--- src/rtl/mem_pkg.sv ---
// Shared encodings for the memory stage: funct3 size codes, AHB transfer types,
// FSM state constants and the alignment check.
package mem_pkg;

  localparam logic [1:0] SZ_B = 2'd0;
  localparam logic [1:0] SZ_H = 2'd1;
  localparam logic [1:0] SZ_W = 2'd2;
  localparam logic [1:0] SZ_D = 2'd3;
  localparam int         F3_UNS_BIT = 2;

  localparam logic [1:0] HTRANS_IDLE   = 2'b00;
  localparam logic [1:0] HTRANS_NONSEQ = 2'b10;

  localparam logic [1:0] ST_IDLE = 2'd0;
  localparam logic [1:0] ST_ADDR = 2'd1;
  localparam logic [1:0] ST_DATA = 2'd2;

  // True when the low address bits are not a multiple of the access size.
  function automatic logic misaligned(input logic [1:0] size, input logic [2:0] lo);
    logic bad;
    case (size)
      SZ_B:    bad = 1'b0;
      SZ_H:    bad = lo[0];
      SZ_W:    bad = |lo[1:0];
      default: bad = |lo;
    endcase
    return bad;
  endfunction

endpackage

--- src/rtl/mem_load_align.sv ---
// Load lane extraction: shifts the addressed bytes down to bit 0, then
// sign- or zero-extends according to funct3. Shared with the cache refill path.
module mem_load_align
  import mem_pkg::*;
#(
  parameter int XLEN = 64,
  localparam int LANE_BITS = $clog2(XLEN / 8)
) (
  input  logic [XLEN-1:0]      data,
  input  logic [LANE_BITS-1:0] lane,
  input  logic [2:0]           funct3,
  output logic [XLEN-1:0]      result
);

  logic [XLEN-1:0] shifted;
  logic [XLEN-1:0] mask;
  logic            sign;
  logic            uns;

  // Masking instead of replication keeps the word case legal when XLEN is 32.
  always_comb begin
    shifted = data >> {lane, 3'b000};
    uns     = funct3[F3_UNS_BIT];
    mask    = '1;
    sign    = 1'b0;
    case (funct3[1:0])
      SZ_B: begin
        mask = XLEN'(8'hFF);
        sign = shifted[7];
      end
      SZ_H: begin
        mask = XLEN'(16'hFFFF);
        sign = shifted[15];
      end
      SZ_W: begin
        mask = XLEN'(32'hFFFF_FFFF);
        sign = shifted[31];
      end
      default: begin
        mask = '1;
        sign = 1'b0;
      end
    endcase
    result = (shifted & mask) | ((sign & ~uns) ? ~mask : '0);
  end

endmodule

--- src/rtl/mem_stage_ahb.sv ---
// Memory-access pipeline stage: issues loads/stores as single AHB-Lite transfers
// and hands results, misalignment and bus errors on to write-back.
module mem_stage_ahb
  import mem_pkg::*;
#(
  parameter int XLEN      = 64,
  parameter int ADDR_W    = 64,
  parameter int LANE_BITS = $clog2(XLEN / 8)
) (
  input  logic              CLK,
  input  logic              RST,
  input  logic              valid_i,
  output logic              ready_o,
  input  logic              is_load_i,
  input  logic              is_store_i,
  input  logic [2:0]        funct3_i,
  input  logic [ADDR_W-1:0] addr_i,
  input  logic [XLEN-1:0]   store_data_i,
  input  logic [XLEN-1:0]   alu_res_i,
  input  logic [4:0]        rd_i,
  input  logic              wb_en_i,
  output logic [ADDR_W-1:0] HADDR,
  output logic [1:0]        HTRANS,
  output logic              HWRITE,
  output logic [2:0]        HSIZE,
  output logic [XLEN-1:0]   HWDATA,
  input  logic [XLEN-1:0]   HRDATA,
  input  logic              HREADY,
  input  logic              HRESP,
  output logic              valid_o,
  output logic [XLEN-1:0]   res_o,
  output logic [4:0]        rd_o,
  output logic              wb_en_o,
  output logic              misalign_o,
  output logic              bus_err_o
);

  logic [1:0]           state;
  logic [LANE_BITS-1:0] lane_q;
  logic [2:0]           funct3_q;
  logic [4:0]           rd_q;
  logic                 wb_en_q;

  logic                 accept;
  logic                 mem;
  logic                 bad_access;
  logic [1:0]           size_in;
  logic [XLEN-1:0]      store_shifted;
  logic [XLEN-1:0]      load_val;

  assign ready_o       = (state == ST_IDLE);
  assign accept        = valid_i & ready_o;
  assign mem           = is_load_i | is_store_i;
  assign size_in       = funct3_i[1:0];
  // Doubleword accesses cannot be carried on a 32-bit bus, so they trap like misalignment.
  assign bad_access    = misaligned(size_in, addr_i[2:0]) | ((size_in == SZ_D) && (XLEN == 32));
  assign store_shifted = store_data_i << {addr_i[LANE_BITS-1:0], 3'b000};

  mem_load_align #(.XLEN(XLEN)) u_load_align (
    .data   (HRDATA),
    .lane   (lane_q),
    .funct3 (funct3_q),
    .result (load_val)
  );

  always_ff @(posedge CLK) begin
    if (RST) begin
      state      <= ST_IDLE;
      HTRANS     <= HTRANS_IDLE;
      HWRITE     <= 1'b0;
      HADDR      <= '0;
      HSIZE      <= '0;
      HWDATA     <= '0;
      valid_o    <= 1'b0;
      res_o      <= '0;
      rd_o       <= '0;
      wb_en_o    <= 1'b0;
      misalign_o <= 1'b0;
      bus_err_o  <= 1'b0;
      lane_q     <= '0;
      funct3_q   <= '0;
      rd_q       <= '0;
      wb_en_q    <= 1'b0;
    end else begin
      valid_o    <= 1'b0;
      misalign_o <= 1'b0;
      bus_err_o  <= 1'b0;
      case (state)
        ST_IDLE: begin
          if (accept) begin
            if (!mem) begin
              valid_o <= 1'b1;
              res_o   <= alu_res_i;
              rd_o    <= rd_i;
              wb_en_o <= wb_en_i;
            end else if (bad_access) begin
              valid_o    <= 1'b1;
              misalign_o <= 1'b1;
              res_o      <= '0;
              rd_o       <= rd_i;
              wb_en_o    <= 1'b0;
            end else begin
              HADDR    <= addr_i;
              HWRITE   <= is_store_i;
              HSIZE    <= {1'b0, size_in};
              HTRANS   <= HTRANS_NONSEQ;
              lane_q   <= addr_i[LANE_BITS-1:0];
              funct3_q <= funct3_i;
              rd_q     <= rd_i;
              wb_en_q  <= wb_en_i;
              if (is_store_i) HWDATA <= store_shifted;
              state    <= ST_ADDR;
            end
          end
        end
        ST_ADDR: begin
          if (HREADY) begin
            HTRANS <= HTRANS_IDLE;
            state  <= ST_DATA;
          end
        end
        ST_DATA: begin
          // Error responses during wait states are ignored; only the final phase counts.
          if (HREADY) begin
            state   <= ST_IDLE;
            valid_o <= 1'b1;
            rd_o    <= rd_q;
            if (HWRITE) begin
              res_o   <= '0;
              wb_en_o <= 1'b0;
            end else begin
              res_o   <= load_val;
              wb_en_o <= wb_en_q & ~HRESP;
            end
            bus_err_o <= HRESP;
          end
        end
        default: state <= ST_IDLE;
      endcase
    end
  end

endmodule

--- config.mk ---
export PLATFORM = ihp-sg13g2
export DESIGN_NAME = mem_stage_ahb
export DESIGN_NICKNAME = d
export VERILOG_FILES = /design/src/rtl/mem_pkg.sv /design/src/rtl/mem_load_align.sv /design/src/rtl/mem_stage_ahb.sv
export SDC_FILE = /design/constraint.sdc
export NUM_CORES = 1
export LEC_CHECK = 0
export BUFFER_PORTS_ARGS = -buffer_cell sg13g2_buf_4
export CAP_MARGIN = 40
export CORE_MARGIN = 35
export CORE_UTILIZATION = 32
export DETAILED_ROUTE_END_ITERATION = 7
export HOLD_SLACK_MARGIN = 0.12
export MAX_ROUTING_LAYER = Metal4
export PLACE_DENSITY_LB_ADDON = 0.25
export SETUP_SLACK_MARGIN = 0.5
export SYNTH_ARGS = -nofsm -noshare
export SYNTH_HDL_FRONTEND = slang
export SYNTH_SLANG_ARGS = --single-unit
--- constraint.sdc ---
create_clock -name CLK -period 1.6 [get_ports CLK]
set_input_delay 0.16 -clock CLK [delete_from_list [all_inputs] [get_ports CLK]]
set_output_delay 0.16 -clock CLK [all_outputs]
set_load 0.05 [all_outputs]
==> flow_metrics.env, run 1 <==
export IMPL_fin_nets=2758
export IMPL_max_freq_mhz=612
export IMPL_cp_slowest_cell="and2_2"
export IMPL_dominantRegCellSynth="dfrbpq_1"
export IMPL_antenna_cells=0
export IMPL_arrival_ns=1.83
export IMPL_numClockSinks=214
export IMPL_die_area_um2=118000
export IMPL_tightestPinTransition_ns=0.361
export IMPL_drv_slew=0
export IMPL_dr_pass1_iters=5
export IMPL_initialDrtViolationCount=961
export IMPL_max_stage_delay_ns=0.25
export IMPL_synthDominantCellAreaShare=0.439
export IMPL_netlist_area_um2=23900
export IMPL_fin_cells=2486
export IMPL_placed_cell_area_um2=33500
export IMPL_drive_gt1_frac=0.356
export IMPL_cts_buffer_depth=3
export IMPL_antenna_found_initial=0
export IMPL_critical_path_buf_inv_count=2
export IMPL_power_leakage_nw=2450
export IMPL_fin_crit_sh=1.02
export IMPL_post_route_drc_count=0
export IMPL_cp_end_kind="flop"
export IMPL_yosysSeqAreaShare=0.439
export IMPL_violations="setup timing"
export IMPL_cts_inserted_buffers=32
export IMPL_initial_core_util=0.326
export IMPL_critPathKind="flop to flop"
export IMPL_wire_per_inst_um=38.8
export IMPL_design_area_um2=40700
export IMPL_clk_pin_slew_worst_paths_ns=0.03
export IMPL_cp_required_ns=1.79
export IMPL_hold_class="input port to flop"
export IMPL_finClkSkew_ns=0.0126
export IMPL_grt_max_degree=9
export IMPL_grt_use_total=0.140
export IMPL_insertion_delay_ns=0.33
export IMPL_crit_chain="mux2_1, mux4_1, and3_2, a221oi_1, and2_2, buf_8, buf_8, a221oi_1"
export IMPL_r2r_slack_ns=-0.03
export IMPL_io_pins=480
export IMPL_cp_max_fo=6
export IMPL_syn_avg_cell_area_um2=16.6
export IMPL_yosysMostFrequentCell="nand2_1"
export IMPL_place_hpwl_um=78100
export IMPL_wirelength_um=96500
export IMPL_grt_pass1_wl_um=133000
export IMPL_grt_overflow=0
export IMPL_rows=71
export IMPL_drv_cap=0
export IMPL_cts_tree="done"
export IMPL_rsz0062_at_grt="true"
export IMPL_coreArea_um2=73300
export IMPL_irDropWorstVdd_uv=10700
export IMPL_via_per_inst=6.01
export IMPL_htree_num_levels=2
export IMPL_power_density_nw_per_um2=381
export IMPL_final_min_clock_period_ns=1.63
export IMPL_die_width_um=343
export IMPL_maxSlewHeadroom=0.856
export IMPL_hold_viol_final=0
export IMPL_cts_root_buf="buf_8"
export IMPL_die_h_um=343
export IMPL_syn_to_final_growth_pct=70.3
export IMPL_ys_ff_latch=214
export IMPL_vias=14935
export IMPL_synth_area_leaders="dfrbpq_1 (44%), mux2_1 (7.9%), mux4_1 (7.7%)"
export IMPL_num_tap_cells=0
export IMPL_fanout_violations=0
export IMPL_ant_nets=0
export IMPL_grt_pass1_vias=15608
export IMPL_fin_ws_ns=-0.0337
export IMPL_status="complete, but fails checks"
export IMPL_yosys_area_top_type="dfrbpq_1"
export IMPL_synthTopCellsByCount="nand2_1 (252), dfrbpq_1 (214), a21oi_1 (174), nor2_1 (105), mux2_1 (104)"
export IMPL_worstSetupStartpointType="flop"
export IMPL_critPathTopFamily="multiplexers"
export IMPL_placement_io_buffers=477
export IMPL_yosys_warnings=1
export IMPL_dpl_cell_count=2217
export IMPL_netlist_instances=1436
export IMPL_setup_viol=32
export IMPL_ys_types=37
export IMPL_place_gp_congestion=0.788
## path summary, 6_finish.rpt
kind | from | endpoint | cells after the start
min reg2reg | HADDR[36]$_SDFFE_PP0P_ | HADDR[36]$_SDFFE_PP0P_ | 2
max reg2reg | HADDR[1]$_SDFFE_PP0P_ | res_o[47]$_SDFFE_PP0P_ | 8
min | alu_res_i[10] | res_o[10]$_SDFFE_PP0P_ | 4
max | HADDR[1]$_SDFFE_PP0P_ | res_o[47]$_SDFFE_PP0P_ | 8
## worst register-to-register path, delay by kind of cell (launching register included)
kind / cells / stage delay (ns)
flops: 1 / 0.23
mux: 2 / 0.43
simple gates: 2 / 0.37
buf+inv: 2 / 0.20
compound gates: 2 / 0.28
## area by class of cell
type	instances	area (um2)
tie	216	1570
clock buffer	33	1390
timing repair buffer	948	14400
fill	3849	32600
multi-input combinational	1049	12700
inverter	25	138
sequential	214	10500
clock inverter	1	7.26
## kinds of logic after synthesis
kind of cell,count (synthesis),share of synthesized area
AND/OR/NAND/NOR,542,0.183
AO/OA/AOI/OAI,354,0.160
flip-flops,214,0.439
buffers and inverters,171,0.0610
multiplexers,153,0.156
other,2,0.000608
## flip-flops by register name, summed over array words and instances (netlist names)
| signal | cells |
|---|---|
| rd_o | 5 |
| funct3_q | 3 |
| HADDR | 64 |
| HWDATA | 64 |
| valid_o | 1 |
| misalign_o | 1 |
| state | 2 |
| res_o | 64 |
| rd_q | 5 |
| wb_en_q | 1 |
| bus_err_o | 1 |
| wb_en_o | 1 |
| HWRITE | 1 |
| HTRANS | 1 |
## routing by layer
layer,global-route usage,wire length (um),up-vias
Metal3,0.169,44300,514
Metal5,-,0,-
Metal1,-,-,7274
Metal4,0.00645,4690,0
Metal2,0.239,47500,7147
## stage by stage
step	util	setup TNS, ns	power, mW	setup slack [ns]	hold WS, ns
2_1_floorplan	-	0	9.25	0.0745	0.244
3_3_place_gp	0.457	-0.0261	10.3	-0.0123	0.285
3_5_place_dp	0.457	-1.39	10.4	-0.177	0.290
4_1_cts	0.544	0	15.4	0.0828	0.122
5_1_grt	0.555	-2.32	15.9	-0.0984	0.137
6_report	0.555	-0.578	15.5	-0.0337	0.177
## cell usage in the layout (no fill, tap or decap), types with 90 or more instances in the layout
cell type,n
dlygate4sd3_1,145
mux2_1,96
nand2_1,160
buf_4,485
buf_1,154
tiehi,214
nor2_1,90
nand2_2,92
a21oi_1,123
dfrbpq_1,210
## power by group
group	switching (mW)	internal, mW
clock network	1.69	2.76
logic	1.66	1.71
registers	0.110	7.56
## timing repair
| item | CTS | global route |
|---|---|---|
| setup buffers | 64 | 26 |
| endpoints found under the hold margin | 142 | 4 |
| hold buffers | 142 | 3 |
| endpoints found under the setup margin | 203 | 214 |
| resized for setup | 293 | 70 |
| pin swaps | 104 | 70 |
Power figures use the tool's default switching activity.
==> run 2: changes to the inputs <==
--- a/config.mk
+++ b/config.mk
@@ -17,3 +17,4 @@
 export SYNTH_ARGS = -nofsm -noshare
 export SYNTH_HDL_FRONTEND = slang
 export SYNTH_SLANG_ARGS = --single-unit
+export TNS_END_PERCENT = 5
==> run 2 against run 1 <==
Effect of this change: the run now ends clean; die area is the same; non-clock buffer count shrank 58; utilization shrank 4.3 points; worst hold slack lost 0.071 ns; critical path type unchanged; largest power group unchanged.
==> flow_metrics.env, run 2 (synthesis results as in run 1) <==
export IMPL_numClockSinks=214
export IMPL_mostFrequentLayoutCells="buf_4 (486), nand2_1 (251), tiehi (214), dfrbpq_1 (212), buf_1 (185)"
export IMPL_cts_root_buf="buf_8"
export IMPL_fin_nets=2700
export IMPL_drv_slew=0
export IMPL_cp_required_ns=1.79
export IMPL_die_area_um2=118000
export IMPL_place_hpwl_um=77600
export IMPL_holdBufCountCts=145
export IMPL_syn_to_final_growth_pct=57.0
export IMPL_fin_crit_sh=0.946
export IMPL_io_pins=480
export IMPL_design_area_um2=37500
export IMPL_final_common_cell="buf_4"
export IMPL_wl_metal2_um=45600
export IMPL_crit_top_cell="a221oi_1"
export IMPL_drv_cap=0
export IMPL_fanout_violations=0
export IMPL_cp_end_kind="flop"
export IMPL_critPathKind="flop to flop"
export IMPL_maxSlewHeadroom=0.879
export IMPL_grt_pass1_vias=15156
export IMPL_grt_max_degree=9
export IMPL_grt_use_metal2=0.233
export IMPL_post_route_drc_count=0
export IMPL_worstSetupStartpointType="flop"
export IMPL_initialDrtViolationCount=970
export IMPL_reg_largest_list="HADDR (64), HWDATA (64), res_o (64)"
export IMPL_wirelength_um=92700
export IMPL_power_density_nw_per_um2=401
export IMPL_dr_pass1_iters=5
export IMPL_seqCellArea_um2=10500
export IMPL_ant_nets=0
export IMPL_initial_core_util=0.326
export IMPL_place_gp_congestion=0.778
export IMPL_fillerInstances=4115
export IMPL_crit_chain="mux2_1, mux4_1, and3_2, a221oi_1, buf_2, and2_2, buf_8, a221oi_1"
export IMPL_clk_pin_slew_worst_paths_ns=0.03
export IMPL_die_width_um=343
export IMPL_rows=71
export IMPL_placed_cell_area_um2=33600
export IMPL_vias=14484
export IMPL_grt_util_metal4=0.00884
export IMPL_die_h_um=343
export IMPL_cp_max_fo=8
export IMPL_num_tap_cells=0
export IMPL_wire_per_inst_um=38.2
export IMPL_cts_inserted_buffers=32
export IMPL_setup_viol=0
export IMPL_grt_use_total=0.137
export IMPL_cts_buffer_depth=3
export IMPL_use_metal3=0.162
export IMPL_finClkSkew_ns=0.0142
export IMPL_grt_busiest_layer="Metal2"
export IMPL_fin_tns_setup_ns=0
export IMPL_htree_num_levels=2
export IMPL_hold_class="input port to flop"
export IMPL_dr_wl_metal4_um=4810
export IMPL_max_stage_delay_ns=0.24
export IMPL_antenna_cells=0
export IMPL_drive_gt1_frac=0.252
export IMPL_tightestPinTransition_ns=0.304
export IMPL_via_per_inst=5.97
export IMPL_final_min_clock_period_ns=1.51
export IMPL_grt_overflow=0
export IMPL_cp_slowest_cell="dfrbpq_2"
export IMPL_power_leakage_nw=2550
export IMPL_multiInputGateArea_um2=12000
export IMPL_antenna_found_initial=0
export IMPL_irDropWorstVdd_uv=13900
export IMPL_max_freq_mhz=661
export IMPL_whs_ns=0.106
export IMPL_placement_io_buffers=477
export IMPL_grt_pass1_wl_um=129000
export IMPL_status="finished, final reports clean"
export IMPL_rsz0062_at_grt="true"
export IMPL_cts_tree="done"
export IMPL_coreArea_um2=73300
export IMPL_wl_metal3_um=42300
export IMPL_hold_viol_final=0
export IMPL_insertion_delay_ns=0.33
export IMPL_arrival_ns=1.71
## run 2: cell types whose count changed in the layout (fill, tap and decap cells not counted), moves of 12 or more
cell / before / now
a21oi_2: 52 / 2
buf_8: 76 / 38
nor2_1: 90 / 103
nor3_1: 42 / 54
a21oi_1: 123 / 173
nand2_1: 160 / 251
nor2_2: 16 / 3
nor3_2: 15 / 3
buf_16: 64 / 29
nand2_2: 92 / 1
buf_2: 57 / 40
buf_1: 154 / 185
## run 2: cell type report
| class | instances | share of cell area |
|---|---|---|
| Multi-Input combinational cell | 1049 | 0.319 |
| Timing Repair Buffer | 890 | 0.319 |
| Clock inverter | 1 | 0.000194 |
| Tie cell | 216 | 0.0418 |
| Sequential cell | 214 | 0.280 |
| Clock buffer | 33 | 0.0370 |
| Inverter | 25 | 0.00363 |
## run 2: metrics by stage
step                      setup WS, ns  std cells  power [mW]  utilization
after global placement          0.0570       2240        10.4        0.458
after CTS                        0.134       2426        15.1        0.511
after floorplan                 0.0720       1650        9.10            -
final                           0.0872       2428        15.0        0.512
after detailed placement        0.0549       2241        10.4        0.458
after global routing            0.0475       2428        15.5        0.512
## run 2: where the power goes
part / internal [mW] / switching [mW]
Clock: 2.76 / 1.65
Sequential: 7.56 / 0.0965
Combinational: 1.43 / 1.54
Total: 11.7 / 3.29
## run 2: worst paths after layout
check,start,endpoint,slack (ns),cells after the start
max,HADDR[1]$_SDFFE_PP0P_,res_o[38]$_SDFFE_PP0P_,0.09,8
max reg2reg,HADDR[1]$_SDFFE_PP0P_,res_o[38]$_SDFFE_PP0P_,0.09,8
min,valid_i,misalign_o$_SDFF_PP0_,0.11,4
min reg2reg,wb_en_q$_SDFFE_PP0P_,wb_en_q$_SDFFE_PP0P_,0.30,2
## run 2: what timing repair did
action | in CTS | in global routing
setup endpoints to repair | 212 | 213
endpoints found under the hold margin | 146 | 1
setup buffers | 6 | 2
gates resized for setup | 12 | 11
pin swaps | 4 | 4
## run 2: worst max-delay path, delay by kind of cell, from the launching register on
kind            cells  cell delay [ns]
buf+inv             2             0.26
flops               1             0.24
simple gates        2             0.29
compound gates      2             0.18
mux                 2             0.42
## run 2: layer usage
metal	vias up	share of wire
Metal1	7156	-
Metal2	6842	0.49
Metal3	486	0.46
Metal4	0	0.052
Metal5	-	0
==> run 3: changes to the inputs <==
--- a/config.mk
+++ b/config.mk
@@ -11,7 +11,6 @@
 export CORE_UTILIZATION = 32
 export DETAILED_ROUTE_END_ITERATION = 7
 export HOLD_SLACK_MARGIN = 0.12
-export MAX_ROUTING_LAYER = Metal4
 export PLACE_DENSITY_LB_ADDON = 0.25
 export SETUP_SLACK_MARGIN = 0.5
 export SYNTH_ARGS = -nofsm -noshare
==> run 3 against run 2 <==
Effect of this change: total power grew 0.12%; combinational power hardly changed; fmax is 0.65% lower; sequential share of layout area barely moved; worst hold slack worse by 0.0028 ns; die area unchanged; clock power about the same; wire length grew 0.13%; setup slack got worse by 0.0098 ns; first-iteration DRC count down 1.5%; largest power group unchanged; via count shrank 0.33%.
==> flow_metrics.env, run 3 (synthesis results as in run 1) <==
export IMPL_final_common_cell="buf_4"
export IMPL_num_tap_cells=0
export IMPL_via_per_inst=5.94
export IMPL_cp_end_kind="flop"
export IMPL_mostFrequentLayoutCells="buf_4 (490), nand2_1 (251), tiehi (214), dfrbpq_1 (212), buf_1 (186)"
export IMPL_cts_buffer_depth=3
export IMPL_grt_use_total=0.0993
export IMPL_rsz0062_at_grt="true"
export IMPL_die_h_um=343
export IMPL_rows=71
export IMPL_power_density_nw_per_um2=401
export IMPL_crit_chain="mux2_1, mux4_1, and3_2, a221oi_1, buf_2, and2_2, buf_8, a221oi_1"
export IMPL_fin_crit_sh=0.952
export IMPL_io_pins=480
export IMPL_status="finished, final reports clean"
export IMPL_dr_pass1_iters=5
export IMPL_cts_inserted_buffers=32
export IMPL_die_area_um2=118000
export IMPL_vias=14436
export IMPL_cts_root_buf="buf_8"
export IMPL_cp_required_ns=1.79
export IMPL_fanout_violations=0
export IMPL_htree_num_levels=2
export IMPL_clk_pin_slew_worst_paths_ns=0.03
export IMPL_coreArea_um2=73300
export IMPL_hold_class="input port to flop"
export IMPL_cts_tree="done"
export IMPL_cp_slowest_cell="dfrbpq_2"
export IMPL_fin_nets=2703
export IMPL_r2r_start="HADDR[1]$_SDFFE_PP0P_"
export IMPL_hold_viol_final=0
export IMPL_placement_io_buffers=477
export IMPL_r2r_slack_ns=0.08
export IMPL_tightestPinTransition_ns=0.293
export IMPL_irDropWorstVdd_uv=13800
export IMPL_drive_gt1_frac=0.253
export IMPL_critPathTopFamily="multiplexers"
export IMPL_grt_pass1_wl_um=129000
export IMPL_die_width_um=343
export IMPL_crit_top_cell="a221oi_1"
export IMPL_maxSlewHeadroom=0.883
export IMPL_wire_per_inst_um=38.2
export IMPL_insertion_delay_ns=0.33
export IMPL_syn_to_final_growth_pct=57.3
export IMPL_numClockSinks=214
export IMPL_worstSetupStartpointType="flop"
export IMPL_drv_slew=0
export IMPL_p_clk_frac=0.294
export IMPL_worstRegToRegCells=8
export IMPL_grt_max_degree=9
export IMPL_max_freq_mhz=657
export IMPL_p_sw_mw=3.30
export IMPL_finClkSkew_ns=0.0132
export IMPL_power_frac_comb=0.198
export IMPL_place_hpwl_um=77600
export IMPL_min_path_cells=4
export IMPL_setup_viol=0
export IMPL_whs_ns=0.103
export IMPL_switching_share=0.219
export IMPL_critPathKind="flop to flop"
export IMPL_place_gp_congestion=0.619
export IMPL_cp_max_fo=8
export IMPL_fin_tns_setup_ns=0
export IMPL_ant_nets=0
export IMPL_critical_path_buf_inv_count=2
export IMPL_reg_largest_list="HADDR (64), HWDATA (64), res_o (64)"
export IMPL_initial_core_util=0.326
export IMPL_antenna_found_initial=1
export IMPL_drv_cap=0
export IMPL_path_depth=8
export IMPL_final_min_clock_period_ns=1.52
export IMPL_initialDrtViolationCount=955
export IMPL_power_leakage_nw=2550
export IMPL_antenna_cells=0
export IMPL_max_stage_delay_ns=0.24
export IMPL_grt_overflow=0
export IMPL_post_route_drc_count=0
export IMPL_wirelength_um=92800
export IMPL_holdBufCountCts=145
export IMPL_sequentialPowerShare=0.508
export IMPL_hold_path_end="misalign_o$_SDFF_PP0_"
export IMPL_r2r_end="res_o[38]$_SDFFE_PP0P_"
export IMPL_grt_pass1_vias=15047
export IMPL_min_from="valid_i"
export IMPL_p_int_mw=11.8
export IMPL_arrival_ns=1.72
[run 3: cell count changes in the layout (fill, tap and decap cells not counted), sizes merged]
cell / before / now
buf: 778 / 781
[run 3: worst max-delay path by stage]
stage	start	end	slack, ns
2_1_floorplan	HADDR[1]$_SDFFE_PP0P_	res_o[34]$_SDFFE_PP0P_	0.07
3_3_place_gp	addr_i[1]	HWDATA[20]$_SDFFE_PP0P_	0.06
3_5_place_dp	addr_i[1]	HWDATA[20]$_SDFFE_PP0P_	0.05
4_1_cts	HADDR[1]$_SDFFE_PP0P_	res_o[32]$_SDFFE_PP0P_	0.13
5_1_grt	HADDR[1]$_SDFFE_PP0P_	res_o[59]$_SDFFE_PP0P_	0.04
6_report	HADDR[1]$_SDFFE_PP0P_	res_o[38]$_SDFFE_PP0P_	0.08
[run 3: layout make-up]
class                           count  area, um2
Fill cell                        4110      35700
Multi-Input combinational cell   1049      12000
Tie cell                          216       1570
Clock buffer                       33       1390
Clock inverter                      1       7.26
Sequential cell                   214      10500
Inverter                           25        136
Timing Repair Buffer              893      12000
[run 3: what timing repair did]
action,CTS,global route
setup buffers,6,5
pin swaps,4,4
setup endpoints to repair,212,213
hold endpoints to repair,146,1
gates resized for setup,12,14
cloned,0,0
[run 3: power groups by stage]
stage          combinational, mW  clock [mW]  sequential (mW)
2_1_floorplan               1.05           0             8.05
3_3_place_gp                2.65           0             7.71
3_5_place_dp                2.67           0             7.72
4_1_cts                     2.93        4.50             7.65
5_1_grt                     3.17        4.69             7.67
6_report                    2.98        4.42             7.65
[run 3: per-stage QoR]
step	utilization	cell area [um2]	worst slack, ns	cells	total power, mW
after floorplan	-	25400	0.0720	1650	9.10
after global placement	0.458	33600	0.0570	2240	10.4
after detailed placement	0.458	33600	0.0549	2241	10.4
after CTS	0.511	37400	0.134	2426	15.1
after global routing	0.512	37600	0.0433	2431	15.5
final	0.512	37600	0.0773	2431	15.1
[run 3: tightest hold or removal path: cells and delay by family]
kind	cells	cell delay, ns
and+or+nand+nor	3	0.17
buffers and inverters	1	0.07
[run 3: per-layer routing]
layer	wire length, um	up-vias	track usage
Metal1	-	7158	-
Metal2	46500	6827	0.237
Metal3	42300	449	0.162
Metal4	4040	2	0.00553
Metal5	1	-	0
